This run uses the IHP SG13G2 PDK with a modified .lib file. The gates' delay, capacitance and power values were changed, so the results differ from those of the original IHP SG13G2. The other PDK files (.lef, .gds, wire RC) are unchanged.

==> src/rtl/tcdm_subsys_pkg.sv <==
// Shared types and sizing for the TCDM read-stream sequencer.
// Latency: none (declarations only).
// Backpressure: n/a.
package tcdm_subsys_pkg;

    // TCDM geometry: 8 banks x 64 words x 8 bytes.
    localparam int unsigned NrBanks            = 8;
    localparam int unsigned TCDMDepth          = 64;
    localparam int unsigned DefNarrowDataWidth = 64;
    localparam int unsigned DefTCDMAddrWidth   =
        $clog2(NrBanks * TCDMDepth * DefNarrowDataWidth / 8);

    localparam int unsigned DefMaxOutstanding  = 4;
    localparam int unsigned DefCountWidth      = 16;

    // Width needed to hold a value in 0..n inclusive.
    function automatic int unsigned credit_width(input int unsigned n);
        return $clog2(n + 1);
    endfunction

    localparam int unsigned DefCreditWidth = credit_width(DefMaxOutstanding);

    typedef enum logic [1:0] {
        IDLE  = 2'd0,
        ISSUE = 2'd1,
        DRAIN = 2'd2
    } state_e;

endpackage

==> src/rtl/tcdm_stream_fifo.sv <==
// Synchronous FIFO holding read responses ahead of the output stream.
// Latency: a pushed word is visible on data_o the cycle after the push.
// Backpressure: push ignored when full, pop ignored when empty.
module tcdm_stream_fifo #(
    parameter int unsigned Width = 64,
    parameter int unsigned Depth = 4
) (
    input  logic                       clk_i,
    input  logic                       rst_ni,
    input  logic                       push_i,
    input  logic [Width-1:0]           data_i,
    input  logic                       pop_i,
    output logic [Width-1:0]           data_o,
    output logic [$clog2(Depth+1)-1:0] count_o,
    output logic                       full_o,
    output logic                       empty_o
);

    localparam int unsigned PtrW = $clog2(Depth);
    localparam int unsigned CntW = $clog2(Depth + 1);

    logic [Width-1:0] mem_q [Depth];
    logic [PtrW-1:0]  wr_ptr_q, rd_ptr_q;
    logic [CntW-1:0]  cnt_q, cnt_d;
    logic             push_ok, pop_ok;

    assign full_o  = (cnt_q == CntW'(Depth));
    assign empty_o = (cnt_q == '0);
    assign push_ok = push_i && !full_o;
    assign pop_ok  = pop_i && !empty_o;
    assign data_o  = mem_q[rd_ptr_q];
    assign count_o = cnt_q;

    // Occupancy tracks push/pop; a simultaneous push and pop leaves it unchanged.
    always_comb begin
        cnt_d = cnt_q;
        unique case ({push_ok, pop_ok})
            2'b10:   cnt_d = cnt_q + 1'b1;
            2'b01:   cnt_d = cnt_q - 1'b1;
            default: cnt_d = cnt_q;
        endcase
    end

    // Storage and pointers; Depth is a power of two so pointers wrap naturally.
    always_ff @(posedge clk_i or negedge rst_ni) begin
        if (!rst_ni) begin
            for (int i = 0; i < Depth; i++) begin
                mem_q[i] <= '0;
            end
            wr_ptr_q <= '0;
            rd_ptr_q <= '0;
            cnt_q    <= '0;
        end else begin
            if (push_ok) begin
                mem_q[wr_ptr_q] <= data_i;
                wr_ptr_q        <= wr_ptr_q + 1'b1;
            end
            if (pop_ok) begin
                rd_ptr_q <= rd_ptr_q + 1'b1;
            end
            cnt_q <= cnt_d;
        end
    end

endmodule

==> src/rtl/tcdm_rd_stream_ctrl.sv <==
// Issues a strided burst of TCDM reads and streams the responses out in order.
// Latency: start at cycle 0 -> first request cycle 1 -> first stream word cycle 3 (1-cycle TCDM).
// Backpressure: credits (outstanding + buffered <= MaxOutstanding) stop requests when the stream stalls.
module tcdm_rd_stream_ctrl
    import tcdm_subsys_pkg::*;
#(
    parameter int unsigned NarrowDataWidth = DefNarrowDataWidth,
    parameter int unsigned TCDMAddrWidth   = DefTCDMAddrWidth,
    parameter int unsigned MaxOutstanding  = DefMaxOutstanding,
    parameter int unsigned CountWidth      = DefCountWidth
) (
    input  logic                         clk_i,
    input  logic                         rst_ni,
    input  logic [TCDMAddrWidth-1:0]     cfg_base_i,
    input  logic [TCDMAddrWidth-1:0]     cfg_stride_i,
    input  logic [CountWidth-1:0]        cfg_count_i,
    input  logic                         start_i,
    output logic                         busy_o,
    output logic                         done_o,
    output logic [TCDMAddrWidth-1:0]     tcdm_req_addr_o,
    output logic                         tcdm_req_write_o,
    output logic [NarrowDataWidth/8-1:0] tcdm_req_strb_o,
    output logic                         tcdm_req_q_valid_o,
    input  logic                         tcdm_rsp_q_ready_i,
    input  logic                         tcdm_rsp_p_valid_i,
    input  logic [NarrowDataWidth-1:0]   tcdm_rsp_data_i,
    output logic [NarrowDataWidth-1:0]   strm_data_o,
    output logic                         strm_valid_o,
    input  logic                         strm_ready_i
);

    localparam int unsigned CrW = credit_width(MaxOutstanding);

    state_e                   state_q, state_d;
    logic [TCDMAddrWidth-1:0] addr_q, addr_d;
    logic [TCDMAddrWidth-1:0] stride_q, stride_d;
    logic [CountWidth-1:0]    remain_q, remain_d;
    logic [CrW-1:0]           outst_q, outst_d;
    logic                     done_q, done_d;

    logic [CrW-1:0]           fifo_cnt;
    logic                     fifo_empty, fifo_full;
    logic                     credit_ok, req_hs, rsp_accept, strm_pop;
    logic                     start_burst, start_empty, drain_idle;

    // A read may only be issued if it has a guaranteed FIFO slot to land in.
    assign credit_ok   = ({1'b0, outst_q} + {1'b0, fifo_cnt}) < (CrW+1)'(MaxOutstanding);
    assign req_hs      = tcdm_req_q_valid_o && tcdm_rsp_q_ready_i;
    // Responses with nothing outstanding (e.g. stragglers from before a reset) are dropped.
    assign rsp_accept  = tcdm_rsp_p_valid_i && (outst_q != '0);
    assign strm_pop    = strm_valid_o && strm_ready_i;
    assign start_burst = (state_q == IDLE) && start_i && (cfg_count_i != '0);
    assign start_empty = (state_q == IDLE) && start_i && (cfg_count_i == '0);
    assign drain_idle  = (outst_q == '0) && fifo_empty && !tcdm_rsp_p_valid_i;

    assign tcdm_req_addr_o  = addr_q;
    assign tcdm_req_write_o = 1'b0;
    assign tcdm_req_strb_o  = '1;
    assign done_o           = done_q;

    // FSM state register.
    always_ff @(posedge clk_i or negedge rst_ni) begin
        if (!rst_ni) begin
            state_q <= IDLE;
        end else begin
            state_q <= state_d;
        end
    end

    // FSM next-state: leave ISSUE on the last handshake, leave DRAIN once everything is delivered.
    always_comb begin
        state_d = state_q;
        unique case (state_q)
            IDLE:    if (start_burst) state_d = ISSUE;
            ISSUE:   if (req_hs && (remain_q == CountWidth'(1))) state_d = DRAIN;
            DRAIN:   if (drain_idle) state_d = IDLE;
            default: state_d = IDLE;
        endcase
    end

    // FSM outputs: request valid is gated only by credits, so address/valid hold until granted.
    always_comb begin
        busy_o             = (state_q != IDLE);
        tcdm_req_q_valid_o = (state_q == ISSUE) && credit_ok;
    end

    // Burst bookkeeping: latch config on start, advance address and count on each handshake.
    always_comb begin
        addr_d   = addr_q;
        stride_d = stride_q;
        remain_d = remain_q;
        if (start_burst) begin
            addr_d   = cfg_base_i;
            stride_d = cfg_stride_i;
            remain_d = cfg_count_i;
        end else if (req_hs) begin
            addr_d   = addr_q + stride_q;
            remain_d = remain_q - 1'b1;
        end
    end

    // Outstanding-read counter; an issue and a response in the same cycle cancel out.
    always_comb begin
        outst_d = outst_q;
        unique case ({req_hs, rsp_accept})
            2'b10:   outst_d = outst_q + 1'b1;
            2'b01:   outst_d = outst_q - 1'b1;
            default: outst_d = outst_q;
        endcase
    end

    // Completion pulse on the cycle the FSM re-enters IDLE, or right after an empty start.
    always_comb begin
        done_d = start_empty || ((state_q == DRAIN) && drain_idle);
    end

    // Datapath and counter registers.
    always_ff @(posedge clk_i or negedge rst_ni) begin
        if (!rst_ni) begin
            addr_q   <= '0;
            stride_q <= '0;
            remain_q <= '0;
            outst_q  <= '0;
            done_q   <= 1'b0;
        end else begin
            addr_q   <= addr_d;
            stride_q <= stride_d;
            remain_q <= remain_d;
            outst_q  <= outst_d;
            done_q   <= done_d;
        end
    end

    tcdm_stream_fifo #(
        .Width (NarrowDataWidth),
        .Depth (MaxOutstanding)
    ) i_rsp_fifo (
        .clk_i   (clk_i),
        .rst_ni  (rst_ni),
        .push_i  (rsp_accept),
        .data_i  (tcdm_rsp_data_i),
        .pop_i   (strm_pop),
        .data_o  (strm_data_o),
        .count_o (fifo_cnt),
        .full_o  (fifo_full),
        .empty_o (fifo_empty)
    );

    assign strm_valid_o = !fifo_empty;

    // Protocol checks: no unsolicited responses, and credits keep the FIFO from overflowing.
    always_ff @(posedge clk_i) begin
        if (rst_ni) begin
            assert (!(tcdm_rsp_p_valid_i && (outst_q == '0)))
                else $error("tcdm_rd_stream_ctrl: read response with no outstanding request");
            assert (!(rsp_accept && fifo_full))
                else $error("tcdm_rd_stream_ctrl: response arrived with response buffer full");
        end
    end

endmodule

==> config.mk <==
export PLATFORM = ihp-sg13g2
export DESIGN_NAME = tcdm_rd_stream_ctrl
export DESIGN_NICKNAME = d
export VERILOG_FILES = /design/src/rtl/tcdm_subsys_pkg.sv /design/src/rtl/tcdm_stream_fifo.sv /design/src/rtl/tcdm_rd_stream_ctrl.sv
export SDC_FILE = /design/constraint.sdc
export NUM_CORES = 1
export LEC_CHECK = 0
export BUFFER_PORTS_ARGS = -buffer_cell sg13g2_buf_1
export CAP_MARGIN = 20
export CORE_ASPECT_RATIO = 2
export CORE_UTILIZATION = 30
export DETAILED_ROUTE_END_ITERATION = 16
export GPL_TIMING_DRIVEN = 0
export LIB_FILES = /design/modified/sg13g2_stdcell_typ_1p20V_25C.lib
export PLACE_DENSITY = 0.55
export SETUP_SLACK_MARGIN = 0.5
export SYNTH_ARGS = -nofsm -noshare
export SYNTH_HDL_FRONTEND = slang
export SYNTH_SLANG_ARGS = --single-unit
==> constraint.sdc <==
create_clock -name clk_i -period 1.4 [get_ports clk_i]
set_input_delay 0.28 -clock clk_i [delete_from_list [all_inputs] [get_ports clk_i]]
set_output_delay 0.28 -clock clk_i [all_outputs]
set_load 0.005 [all_outputs]
==> ihp-sg13g2_excerpts/config.mk <==
# From ihp-sg13g2/config.mk (excerpt)
# The design's config.mk overrides what is set with ?=.
export DONT_USE_CELLS += \
sg13g2_lgcp_1 \
sg13g2_sighold \
sg13g2_slgcp_1 \
sg13g2_dfrbp_2
export IO_PLACER_V ?= Metal2
export IO_PLACER_H ?= Metal3
export CORE_MARGIN ?= 17.5
export PLACE_DENSITY ?= 0.65
export MIN_ROUTING_LAYER    ?= Metal2
export MAX_ROUTING_LAYER    ?= Metal5
==> ihp-sg13g2_excerpts/tech.lef <==
# From ihp-sg13g2/lef/sg13g2_tech.lef (excerpt)
LAYER Metal2
  TYPE ROUTING ;
  DIRECTION VERTICAL ;
  PITCH 0.48 ;
  WIDTH 0.20 ;
END Metal2
LAYER Metal3
  TYPE ROUTING ;
  DIRECTION HORIZONTAL ;
  PITCH 0.42 ;
  WIDTH 0.20 ;
END Metal3
LAYER Metal4
  TYPE ROUTING ;
  DIRECTION VERTICAL ;
  PITCH 0.48 ;
  WIDTH 0.20 ;
END Metal4
LAYER Metal5
  TYPE ROUTING ;
  DIRECTION HORIZONTAL ;
  PITCH 0.42 ;
  WIDTH 0.20 ;
END Metal5
# From ihp-sg13g2/lef/sg13g2_stdcell.lef (excerpt)
SITE CoreSite
  CLASS CORE ;
  SIZE 0.48 BY 3.78 ;
END CoreSite
==> ihp-sg13g2_excerpts/setRC.tcl <==
# From ihp-sg13g2/setRC.tcl (excerpt)
# Resistance in kohm and capacitance in pF, per um of wire. Final timing uses extracted values instead.
set_layer_rc -layer Metal2 -resistance 2.53519E-03 -capacitance 1.69121E-04
set_layer_rc -layer Metal3 -resistance 1.54329E-03 -capacitance 1.82832E-04
set_layer_rc -layer Metal4 -resistance 6.31424E-04 -capacitance 1.66454E-04
set_layer_rc -layer Metal5 -resistance 6.84051E-04 -capacitance 8.57431E-05
set_wire_rc -signal -resistance 2.07259E-03 -capacitance 1.73072E-04
set_wire_rc -clock -resistance 2.48603E-03 -capacitance 1.44812E-04
==> ihp-sg13g2_excerpts/modified/cells.lib <==
/* Modified .lib (not the original IHP SG13G2 values) */
/* An excerpt, not the whole library; the values are the modified ones that the flow read. Cells:
   for some kinds of gate, the type with the most instances after synthesis. It also covers part of
   the worst setup path after synthesis. Some of that path's arcs have their delay table, with only
   the index points near the path's slews and loads. Of an arc's conditions, only those that set its
   delay on the path are kept. Further tables are examples, with their first few index points only.
   Everything else is left out. */
/* /design/modified/sg13g2_stdcell_typ_1p20V_25C.lib (modified) */
library (sg13g2_stdcell_typ_1p20V_25C) {
  delay_model : table_lookup;
  capacitive_load_unit (1,pf);
  leakage_power_unit : "1pW";
  time_unit : "1ns";
  voltage_unit : "1V";
  nom_voltage : 1.2;
  power_lut_template (POWER_7x7ds1) {
    variable_1 : input_transition_time;
    variable_2 : total_output_net_capacitance;
  }
  lu_table_template (TIMING_DELAY_7x7ds1) {
    variable_1 : input_net_transition;
    variable_2 : total_output_net_capacitance;
  }
  power_lut_template (passive_POWER_7x1ds1) {
    variable_1 : input_transition_time;
  }
  cell (sg13g2_a21o_1) {
    area : 12.7008;
    pin (X) {
      direction : "output";
      function : "((A1*A2)+B1)";
      timing () {
        related_pin : "B1";
        timing_sense : positive_unate;
        timing_type : combinational;
        when : "(A1 * !A2)";
        cell_rise (TIMING_DELAY_7x7ds1) {
          index_1 ("0.0186, 0.0966");
          index_2 ("0.001, 0.0234");
          values ( \
            "0.0322653, 0.072701", \
            "0.0530386, 0.0944262" \
          );
        }
      }
    }
    pin (A1) {
      direction : "input";
      capacitance : 0.00274476;
    }
    pin (A2) {
      direction : "input";
      capacitance : 0.00283541;
    }
    pin (B1) {
      direction : "input";
      capacitance : 0.00265795;
    }
  }
  cell (sg13g2_a21oi_1) {
    area : 9.072;
    cell_leakage_power : 131.649;
    pin (Y) {
      direction : "output";
      function : "!((A1*A2)+B1)";
    }
    pin (A1) {
      direction : "input";
      capacitance : 0.00304406;
    }
    pin (A2) {
      direction : "input";
      capacitance : 0.00307998;
    }
    pin (B1) {
      direction : "input";
      capacitance : 0.00290707;
    }
  }
  cell (sg13g2_and2_1) {
    area : 9.072;
    cell_leakage_power : 167.884;
    pin (X) {
      direction : "output";
      function : "(A*B)";
    }
    pin (A) {
      direction : "input";
      capacitance : 0.00287309;
    }
    pin (B) {
      direction : "input";
      capacitance : 0.00286582;
    }
  }
  cell (sg13g2_and3_1) {
    area : 12.7008;
    pin (X) {
      direction : "output";
      function : "(A*B*C)";
      timing () {
        related_pin : "C";
        timing_sense : positive_unate;
        timing_type : combinational;
        cell_fall (TIMING_DELAY_7x7ds1) {
          index_1 ("0.0186, 0.0966");
          index_2 ("0.001, 0.0234");
          values ( \
            "0.0394011, 0.0728506", \
            "0.0613309, 0.09519" \
          );
        }
      }
    }
    pin (A) {
      direction : "input";
      capacitance : 0.00286536;
    }
    pin (B) {
      direction : "input";
      capacitance : 0.00284128;
    }
    pin (C) {
      direction : "input";
      capacitance : 0.0028504;
    }
  }
  cell (sg13g2_buf_1) {
    area : 7.2576;
    cell_leakage_power : 72.8092;
    pin (X) {
      direction : "output";
      function : "A";
    }
    pin (A) {
      direction : "input";
      capacitance : 0.00226339;
    }
  }
  cell (sg13g2_buf_2) {
    area : 9.072;
    pin (X) {
      direction : "output";
      function : "A";
      timing () {
        related_pin : "A";
        timing_sense : positive_unate;
        timing_type : combinational;
        cell_fall (TIMING_DELAY_7x7ds1) {
          index_1 ("0.0186, 0.0966");
          index_2 ("0.001, 0.0468");
          values ( \
            "0.0567744, 0.113988", \
            "0.0905157, 0.148939" \
          );
        }
      }
    }
    pin (A) {
      direction : "input";
      capacitance : 0.00261926;
    }
  }
  cell (sg13g2_dfrbpq_1) {
    area : 48.9888;
    cell_leakage_power : 316.52;
    pin (Q) {
      direction : "output";
      function : "IQ";
      timing () {
        related_pin : "CLK";
        timing_sense : non_unate;
        timing_type : rising_edge;
        cell_rise (TIMING_DELAY_7x7ds1) {
          index_1 ("0.0186, 0.0966");
          index_2 ("0.001, 0.0234");
          values ( \
            "0.126613, 0.17946", \
            "0.157045, 0.210359" \
          );
        }
      }
    }
    pin (CLK) {
      direction : "input";
      capacitance : 0.00365598;
      internal_power () {
        rise_power (passive_POWER_7x1ds1) {
          index_1 ("0.0186, 0.0966");
          values ( \
            "0.0165702, 0.0159907" \
          );
        }
      }
    }
    pin (D) {
      direction : "input";
      capacitance : 0.0018739;
    }
    pin (RESET_B) {
      direction : "input";
      capacitance : 0.00671439;
    }
    ff (IQ,IQN) {
      clear : "RESET_B'";
      clocked_on : "CLK";
      next_state : "D";
    }
  }
  cell (sg13g2_inv_1) {
    area : 5.4432;
    cell_leakage_power : 76.2339;
    pin (Y) {
      direction : "output";
      function : "!(A)";
      timing () {
        related_pin : "A";
        timing_sense : negative_unate;
        timing_type : combinational;
        cell_rise (TIMING_DELAY_7x7ds1) {
          index_1 ("0.0186, 0.0966");
          index_2 ("0.001, 0.0234, 0.039");
          values ( \
            "0.0195365, 0.0806521, 0.12173", \
            "0.0378417, 0.12101, 0.163725" \
          );
        }
      }
    }
    pin (A) {
      direction : "input";
      capacitance : 0.0025807;
    }
  }
  cell (sg13g2_mux2_1) {
    area : 18.144;
    cell_leakage_power : 167.511;
    pin (X) {
      direction : "output";
      function : "(!S*A0)+(S*A1)";
      timing () {
        related_pin : "A0";
        timing_sense : positive_unate;
        timing_type : combinational;
        cell_rise (TIMING_DELAY_7x7ds1) {
          index_1 ("0.0186, 0.0966");
          index_2 ("0.001, 0.0234, 0.039");
          values ( \
            "0.0536561, 0.101618, 0.131766", \
            "0.0777754, 0.125964, 0.156177" \
          );
        }
      }
      internal_power () {
        related_pin : "S";
        rise_power (POWER_7x7ds1) {
          index_1 ("0.0186, 0.0966, 0.174");
          index_2 ("0.001, 0.0234");
          values ( \
            "0.0120721, 0.0125783", \
            "0.0119506, 0.0124312", \
            "0.0119091, 0.0122955" \
          );
        }
      }
    }
    pin (A0) {
      direction : "input";
      capacitance : 0.00255811;
    }
    pin (A1) {
      direction : "input";
      capacitance : 0.00265384;
    }
    pin (S) {
      direction : "input";
      capacitance : 0.00464629;
    }
  }
  cell (sg13g2_nand2_1) {
    area : 7.2576;
    cell_leakage_power : 60.9342;
    pin (Y) {
      direction : "output";
      function : "!(A*B)";
      internal_power () {
        related_pin : "B";
        rise_power (POWER_7x7ds1) {
          index_1 ("0.0186, 0.0966, 0.174");
          index_2 ("0.001, 0.0234");
          values ( \
            "0.00291559, 0.00313611", \
            "0.00268757, 0.00293264", \
            "0.00286146, 0.00284047" \
          );
        }
      }
    }
    pin (A) {
      direction : "input";
      capacitance : 0.00352083;
    }
    pin (B) {
      direction : "input";
      capacitance : 0.00363331;
    }
  }
  cell (sg13g2_nand4_1) {
    area : 10.8864;
    pin (Y) {
      direction : "output";
      function : "!(A*B*C*D)";
      timing () {
        related_pin : "D";
        timing_sense : negative_unate;
        timing_type : combinational;
        cell_fall (TIMING_DELAY_7x7ds1) {
          index_1 ("0.0966, 0.174");
          index_2 ("0.001, 0.0234");
          values ( \
            "0.071804, 0.19139", \
            "0.08349, 0.206868" \
          );
        }
      }
    }
    pin (A) {
      direction : "input";
      capacitance : 0.00350266;
    }
    pin (B) {
      direction : "input";
      capacitance : 0.00367261;
    }
    pin (C) {
      direction : "input";
      capacitance : 0.00369547;
    }
    pin (D) {
      direction : "input";
      capacitance : 0.00365919;
    }
  }
  cell (sg13g2_nor2_1) {
    area : 7.2576;
    cell_leakage_power : 67.168;
    pin (Y) {
      direction : "output";
      function : "!(A+B)";
      timing () {
        related_pin : "A";
        timing_sense : negative_unate;
        timing_type : combinational;
        cell_rise (TIMING_DELAY_7x7ds1) {
          index_1 ("0.0186, 0.0966");
          index_2 ("0.001, 0.0234");
          values ( \
            "0.039431, 0.162542", \
            "0.061674, 0.191798" \
          );
        }
      }
    }
    pin (A) {
      direction : "input";
      capacitance : 0.00279743;
    }
    pin (B) {
      direction : "input";
      capacitance : 0.00268554;
    }
  }
  cell (sg13g2_nor4_1) {
    area : 10.8864;
    pin (Y) {
      direction : "output";
      function : "!(A+B+C+D)";
      timing () {
        related_pin : "A";
        timing_sense : negative_unate;
        timing_type : combinational;
        cell_rise (TIMING_DELAY_7x7ds1) {
          index_1 ("0.0186, 0.0966, 0.174");
          index_2 ("0.001, 0.0234");
          values ( \
            "0.108918, 0.359646", \
            "0.132691, 0.384153", \
            "0.148531, 0.402303" \
          );
        }
      }
    }
    pin (A) {
      direction : "input";
      capacitance : 0.00274781;
    }
    pin (B) {
      direction : "input";
      capacitance : 0.00276276;
    }
    pin (C) {
      direction : "input";
      capacitance : 0.00273454;
    }
    pin (D) {
      direction : "input";
      capacitance : 0.00260598;
    }
  }
  cell (sg13g2_o21ai_1) {
    area : 9.072;
    cell_leakage_power : 155.767;
    pin (Y) {
      direction : "output";
      function : "!((A1+A2)*B1)";
      timing () {
        related_pin : "A1";
        timing_sense : negative_unate;
        timing_type : combinational;
        cell_rise (TIMING_DELAY_7x7ds1) {
          index_1 ("0.0186, 0.0966, 0.174");
          index_2 ("0.001, 0.0234, 0.039");
          values ( \
            "0.0594889, 0.199028, 0.294576", \
            "0.08486, 0.227868, 0.323668", \
            "0.101357, 0.252551, 0.348701" \
          );
        }
      }
    }
    pin (A1) {
      direction : "input";
      capacitance : 0.00367499;
    }
    pin (A2) {
      direction : "input";
      capacitance : 0.00364125;
    }
    pin (B1) {
      direction : "input";
      capacitance : 0.0034985;
    }
  }
  cell (sg13g2_or3_1) {
    area : 12.7008;
    cell_leakage_power : 95.0999;
    pin (X) {
      direction : "output";
      function : "(A+B+C)";
      timing () {
        related_pin : "A";
        timing_sense : positive_unate;
        timing_type : combinational;
        cell_rise (TIMING_DELAY_7x7ds1) {
          index_1 ("0.0186, 0.0966");
          index_2 ("0.001, 0.0234, 0.039");
          values ( \
            "0.0568096, 0.116333, 0.154798", \
            "0.092789, 0.15266, 0.191089" \
          );
        }
      }
    }
    pin (A) {
      direction : "input";
      capacitance : 0.00272394;
    }
    pin (B) {
      direction : "input";
      capacitance : 0.00265401;
    }
    pin (C) {
      direction : "input";
      capacitance : 0.00252323;
    }
  }
  cell (sg13g2_tiehi) {
    area : 7.2576;
    cell_leakage_power : 59.2274;
    pin (L_HI) {
      direction : "output";
      function : "1";
    }
  }
  cell (sg13g2_xnor2_1) {
    area : 14.5152;
    cell_leakage_power : 140.232;
    pin (Y) {
      direction : "output";
      function : "!(A^B)";
      timing () {
        related_pin : "A";
        timing_sense : non_unate;
        timing_type : combinational;
        cell_rise (TIMING_DELAY_7x7ds1) {
          index_1 ("0.0186, 0.0966, 0.174");
          index_2 ("0.001, 0.0234");
          values ( \
            "0.0304618, 0.104392", \
            "0.0458852, 0.122406", \
            "0.0554664, 0.137966" \
          );
        }
      }
    }
    pin (A) {
      direction : "input";
      capacitance : 0.00494718;
    }
    pin (B) {
      direction : "input";
      capacitance : 0.00447771;
    }
  }
}
Results with the modified .lib:
# After elaboration in Yosys (flattened, before gate mapping)
# Cells that the tools add are included.
dict set report word_totals {
  elab_cells 84
  in_bits 110
  out_inout_bits 89
  regBits 309
}
dict set report classes {
  n_reduce_logical 29
  order_cmp 4
  mux 16
  bitwise_logic 2
  eq_ne 11
  n_addsub 9
}
# operator n
set ops {}
lappend ops {{256-bit bitwise mux} 1}
lappend ops {{64-bit 2-to-1 mux} 3}
lappend ops {{64-bit binary-select mux with 2-bit select} 1}
lappend ops {{64-bit demux with 2-bit select} 1}
lappend ops {{16-bit 2-to-1 mux} 2}
lappend ops {{12-bit 2-to-1 mux} 2}
lappend ops {{16-bit by 1-bit equality test with 1-bit output (second input constant)} 1}
lappend ops {{16-bit zero test} 1}
lappend ops {{16-bit nonzero test} 1}
lappend ops {{16-bit by 1-bit subtractor with 16-bit output (second input constant)} 1}
lappend ops {{1-bit logical AND} 14}
lappend ops {{12-bit adder} 1}
lappend ops {{3-bit case mux with 2 select lines} 2}
lappend ops {{2-bit nonzero test} 4}
lappend ops {{3-bit by 1-bit adder with 3-bit output (second input constant)} 2}
lappend ops {{2-bit by 1-bit equality test with 1-bit output (second input constant)} 3}
lappend ops {{2-bit equality test (second input constant)} 3}
lappend ops {{3-bit >= comparator (second input constant)} 2}
lappend ops {{3-bit zero test} 2}
lappend ops {{2-bit 2-to-1 mux} 3}
lappend ops {{2-bit != test (second input constant)} 3}
lappend ops {{2-bit inverter with 3-bit output} 2}
lappend ops {{2-bit case mux with 3 select lines} 1}
lappend ops {{3-bit by 1-bit subtractor with 3-bit output (second input constant)} 2}
lappend ops {{other kinds (10)} 13}

# Depth between registers and ports, before layout
dict set report logic_depth {
  ltp_word 7
  ltp_mapped 11
  mapped_depth_nobuf 9
}

# Hierarchy
# Synthesis repeated with hierarchy kept, for this count alone.
dict set report unflattened {
  hier_cells 997
  hier_area_um2 26352.0
}
# module cells_each area_per_inst_um2 seq_area_each_um2 instances
set by_module_without_submodules {}
lappend by_module_without_submodules {tcdm_stream_fifo 669 21419.0 12884.1 1}
lappend by_module_without_submodules {tcdm_rd_stream_ctrl 328 4933.0 2253.5 1}

# Worst setup path after synthesis
# Ideal clock, no wire load.
dict set report synth_timing {
  kind {input-to-reg}
  start {input cfg_count_i[7]}
  end {register addr_q[8], in the netlist tcdm_req_addr_o[8]}
  path_slack_ns 0.361
  required_time_ns 1.306
  cell_stages 9
  arrival_ns 0.945
  setup_time_ns 0.094
  path_buffers 2
  cell_sequence {nor4_1 > nand4_1 > and3_1 > buf_2 > nor2_1 > buf_2 > a21o_1 > a221oi_1 > inv_1}
}
dict set report synth_between {
  elab_chain_len 3
  elab_cells_between_ends 4
  cone_classes {1 x mux; 3 x reduce/logical}
}
# item line
set synth_lines {}
lappend synth_lines {{start, declared} tcdm_rd_stream_ctrl.sv:16} ;# input logic [CountWidth-1:0] cfg_count_i,
lappend synth_lines {{16-bit nonzero test (*)} tcdm_rd_stream_ctrl.sv:52} ;# assign start_burst = (state_q == IDLE) && start_i && (cfg_count_i != '0);
lappend synth_lines {{1-bit logical AND (*)} tcdm_rd_stream_ctrl.sv:52}
lappend synth_lines {{12-bit 2-to-1 mux or 2-bit nonzero test (tied branches)} n/a}
lappend synth_lines {{end signal, assigned} tcdm_rd_stream_ctrl.sv:126} ;# addr_q <= addr_d;
lappend synth_lines {{end, declared} tcdm_rd_stream_ctrl.sv:35} ;# logic [TCDMAddrWidth-1:0] addr_q, addr_d;
# Every way passes the cells marked *; elsewhere a longest branch is shown, timed or not.
# A chain may end at the register's enable or synchronous reset.

# Worst setup path after layout
dict set report layout_timing {
  start {register i_rsp_fifo.rd_ptr_q[0]}
  end {output strm_data_o[3]}
}
dict set report layout_between {
  elab_chain_len 4
}
# item line
set layout_lines {}
lappend layout_lines {{start, declared} tcdm_stream_fifo.sv:23} ;# logic [PtrW-1:0] wr_ptr_q, rd_ptr_q;
lappend layout_lines {{start signal, assigned} tcdm_stream_fifo.sv:59} ;# rd_ptr_q <= rd_ptr_q + 1'b1;
lappend layout_lines {{2-bit inverter with 3-bit output (not written as such)} tcdm_stream_fifo.sv:31} ;# assign data_o = mem_q[rd_ptr_q];
lappend layout_lines {{64-bit binary-select mux with 2-bit select} tcdm_stream_fifo.sv:31}
lappend layout_lines {{64-bit 2-to-1 mux (not written as such) (2 in series)} tcdm_stream_fifo.sv:31}
lappend layout_lines {{end, declared} tcdm_rd_stream_ctrl.sv:27} ;# output logic [NarrowDataWidth-1:0] strm_data_o,
# Every way passes these cells. The select of a mux whose other input is x is not followed.

# Use of the excerpt's cells after synthesis
# lib_cell n total_area_um2
set synth_cells_by_type {}
lappend synth_cells_by_type {dfrbpq_1 309 15137.5}
lappend synth_cells_by_type {mux2_1 269 4880.7}
lappend synth_cells_by_type {nand2_1 44 319.3}
lappend synth_cells_by_type {o21ai_1 33 299.4}
lappend synth_cells_by_type {buf_1 32 232.2}
lappend synth_cells_by_type {nor2_1 26 188.7}
lappend synth_cells_by_type {buf_2 23 208.7}
lappend synth_cells_by_type {xnor2_1 21 304.8}
lappend synth_cells_by_type {a21oi_1 17 154.2}
lappend synth_cells_by_type {inv_1 17 92.5}
lappend synth_cells_by_type {a21o_1 7 88.9}
lappend synth_cells_by_type {or3_1 6 76.2}
lappend synth_cells_by_type {nor4_1 5 54.4}
lappend synth_cells_by_type {and2_1 5 45.4}
lappend synth_cells_by_type {and3_1 3 38.1}
lappend synth_cells_by_type {nand4_1 2 21.8}
lappend synth_cells_by_type {tiehi 1 7.3}
lappend synth_cells_by_type {{types not in the excerpt (19)} 177 3836.9}
lappend synth_cells_by_type {total 997 25987.1}

# Cell delays on the worst setup path before layout
# Ideal clock, no wire load.
dict set report synth_path_start {
  kind {input-to-reg}
  input_arrival_ns 0.2800
}
# lib_cell pins edges in_slew_ns load_pF arc_delay_ns out_arrival_ns
set synth_arcs {}
lappend synth_arcs {nor4_1 {A to Y} {fall to rise} 0.0000 0.0038 0.1347 0.4147}
lappend synth_arcs {nand4_1 {D to Y} {rise to fall} 0.1183 0.0089 0.1175 0.5321}
lappend synth_arcs {and3_1 {C to X} {fall to fall} 0.0946 0.0026 0.0632 0.5953}
lappend synth_arcs {buf_2 {A to X} {fall to fall} 0.0130 0.0214 0.0799 0.6752}
lappend synth_arcs {nor2_1 {A to Y} {fall to rise} 0.0420 0.0027 0.0554 0.7306}
lappend synth_arcs {buf_2 {A to X} {rise to rise} 0.0405 0.0321 0.1064 0.8370}
lappend synth_arcs {a21o_1 {B1 to X} {rise to rise} 0.0706 0.0030 0.0497 0.8866}
lappend synth_arcs {a221oi_1 {B1 to Y} {rise to fall} 0.0179 0.0025 0.0317 0.9183}
lappend synth_arcs {inv_1 {A to Y} {fall to rise} 0.0395 0.0019 0.0270 0.9453}
dict set report synth_capture {
  arrival_ns 0.9453
  required_time_ns 1.3065
  path_slack_ns 0.3612
}

Results with the modified .lib:
==> flow_summary_export.csv <==
group,metric,value,unit
setup_path,cp-end-kind,"output port",
setup_path,path_cells,"buf_8, buf_16, buf_16, buf_1, buf_16, mux4_1, buf_8",
final_layout,fillCellCount,4861,
setup_path,cp.depth,7,
timing,fin_skew,0.005240,ns
place,port_buffers,189,
setup_path,slowest_delay,0.16,ns
grt,grt_max_degree,9,
route,vias_per_cell,6.638,
timing,drv_fanout,0,
yosys,ys_ff_latch,309,
final_layout,antenna_cells,0,
power,leakage,3350,nW
grt,grt_usage,6.933,%
yosys,ys_top_cells_by_count,"dfrbpq_1 (309), mux2_1 (269), mux4_1 (64)",
setup_path,worstPathRequired,1.12,ns
yosys,avgSynthCellArea,26.07,um^2
status,outcome,"finished clean",
place,gp_congestion,0.5292,
setup_path,critical-path-top-delay-family,"buffers and inverters",
min_path,worstHoldStart,"cfg_base_i[5]",
setup_path,r2r_start,"outst_q[1]",
final_layout,drive_above_1_share,23.53,%
min_path,min_path_cells,3,
setup_path,cp_common_cell,"buf_16",
yosys,synth_area,25990,um^2
setup_path,cp-startpoint,"i_rsp_fifo.rd_ptr_q[0]",
route,via_count,9565,
grt,grt_pass1_vias,10578,
floorplan,die_w,243.1,um
timing,final-setup-viol-count,0,
clock_network,cts_sinks,309,
route,firstDrtPassIters,4,
yosys,yosysSeqAreaShare,58.25,%
floorplan,start_util,30.35,%
timing,fin_hold_ws,0.1622,ns
final_layout,final_util,41.87,%
clock_network,cts.htree.levels,3,
timing,rsz0062_at_grt,"yes",
power,vdd_drop_max,11.34,mV
setup_path,r2r_cells,15,
timing,fmax,771.9,MHz
clock_network,holdBufCountCts,0,
yosys,synth.area.top_cells,"dfrbpq_1 (58%), mux2_1 (19%), mux4_1 (9.4%)",
floorplan,die_y,451.2,um
timing,timing.slew.headroom,88.86,%
place,dpl_cell_area,28650,um^2
final_layout,finalNetCount,1551,
setup_path,cp_slowest_cell,"mux4_1",
timing,worst_pin_slew,0.2792,ns
grt,grt_pass1_wl,85160,um
yosys,yosys.area.top_type_share,58.25,%
floorplan,io_pins,199,
floorplan,rows,109,
clock_network,cts_buffers,48,
yosys,ys_warn_count,1,
clock_network,cts_buffer_depth,3,
final_layout,fin_cells,1441,
yosys,netlist_instances,997,
timing,finalMaxSlewViolations,0,
place,dp_cells,1299,
grt,gr-total-overflow,0,
final_layout,areaGrowthSynthToFinish,37.97,%
yosys,synth_cell_types,36,
timing,fin_crit,1.296,ns
route,drc,0,
power,p_per_area,1656,nW/um^2
yosys,synthFlopType,"dfrbpq_1",
setup_path,start_kind,"register",
setup_path,crit_buf_inv,6,
floorplan,dieArea,109700,um^2
yosys,synth_top_area_cell,"dfrbpq_1",
clock_network,clkLatencyLatePin,0.25,ns
yosys,yosysMostFrequentCell,"dfrbpq_1",
timing,finalCritPeriodShare,92.54,%
setup_path,worstPathArrival,1.02,ns
timing,hold_violations,0,
floorplan,core_area,85630,um^2
final_layout,design_area,35850,um^2
run,cap_violations,0,
setup_path,crit_fanout,5,
clock_network,cts_tree,"built",
place,hpwl,44540,um
clock_network,cts-root-buf,"buf_16",
route,drt_iter0_markers,424,
floorplan,n_tap_cell,0,
route,finalWirelength,58780,um
route,wl_per_cell,40.79,um
clock_network,clk_pin_slew,0.03,ns
grt,antenna_found_initial,0,
route,postRouteAntennaNets,0,
min_path,hold_path_class,"in -> reg",
setup_path,critical_path_class,"reg -> out",
power breakdown:
group / switching (W) / internal, W
sequential: 0.00151 / 0.0271
combinational: 0.00574 / 0.0151
clock: 0.00299 / 0.00695
per-stage QoR:
stage / total power [W] / TNS (ns) / worst slack, ns
after floorplan: 0.03894 / 0 / 0.4292
after global placement: 0.04345 / -2268.61 / -7.633
after detailed placement: 0.04343 / -97.47 / -0.5244
after CTS: 0.05739 / 0 / 0.04121
after global routing: 0.06140 / 0 / 0.001291
final: 0.05938 / 0 / 0.1045
state kept, by name, indices dropped and copies added, names as in the netlist:
| signal | count |
|---|---|
| i_rsp_fifo.mem_q | 256 |
| remain_q | 16 |
| stride_q | 12 |
| tcdm_req_addr_o | 12 |
| i_rsp_fifo.count_o | 3 |
| outst_q | 3 |
| i_rsp_fifo.rd_ptr_q | 2 |
| i_rsp_fifo.wr_ptr_q | 2 |
| state_q | 2 |
| done_o | 1 |
cell families (layout without fill, tap and decap cells):
family / after synthesis / count (layout) / share of synthesized area (%)
buffers and inverters: 97 / 534 / 3.624
XOR/XNOR: 27 / 27 / 1.508
other: 2 / 9 / 0.05586
AO/OA/AOI/OAI: 78 / 78 / 3.063
flip-flops: 309 / 309 / 58.25
multiplexers: 333 / 333 / 28.17
AND/OR/NAND/NOR: 151 / 151 / 5.334
cells in the final DEF, fill, tap and decap left out, types with 5 or more instances in the layout:
cell type  instances
nand2_1           39
a221oi_1           7
a22oi_1           14
or2_1              6
dfrbpq_2           6
nor3_1            10
xor2_1             6
buf_4             29
buf_8             47
xnor2_1           21
buf_2             78
mux4_1            64
nand3b_1           5
nand2_2            6
nor2_1            21
buf_16           149
or3_1              6
dfrbpq_1         303
tiehi              8
a21oi_1           15
and2_1             5
inv_1             17
nor4_2             8
a21o_1             7
nor2_2             8
buf_1            213
o21ai_1           33
nand3_1           18
mux2_1           269
nand2b_1           6
repair_timing:
action | CTS | global route
resized for setup | 261 | 198
setup buffers | 54 | 38
cloned | 0 | 0
pin swaps | 4 | 17
setup endpoints to repair | 645 | 657
worst min-delay path, cell delays in order:
cell	delay [ns]
buf_1	0.05
nand2_1	0.02
o21ai_1	0.03
routing by layer:
layer	part of all wire (%)	track usage, %	wire length (um)
Metal2	56	17.84	32800
Metal3	43	10.43	25140
Metal4	1.4	0.1167	836
Metal5	0	0	0
final cells by class:
class | count | area [um^2] | share of cell area (%)
sequential | 309 | 15150 | 42.25
multi-input combinational | 589 | 9995 | 27.88
timing repair buffer | 387 | 6111 | 17.04
clock buffer | 49 | 2223 | 6.199
buffer | 80 | 2208 | 6.159
inverter | 17 | 92.53 | 0.2581
tie | 9 | 65.32 | 0.1822
clock inverter | 1 | 10.89 | 0.03036
worst paths after layout:
kind / to / slack [ns]
max: strm_data_o[3] / 0.10
min: tcdm_req_addr_o[5] / 0.16
max reg2reg: i_rsp_fifo.mem_q[234] / 0.11
min reg2reg: i_rsp_fifo.mem_q[43] / 0.24
max in group asynchronous: i_rsp_fifo.mem_q[104] / 0.54
min in group asynchronous: i_rsp_fifo.mem_q[97] / 0.45
No activity file was read; power rests on OpenSTA's default activity.
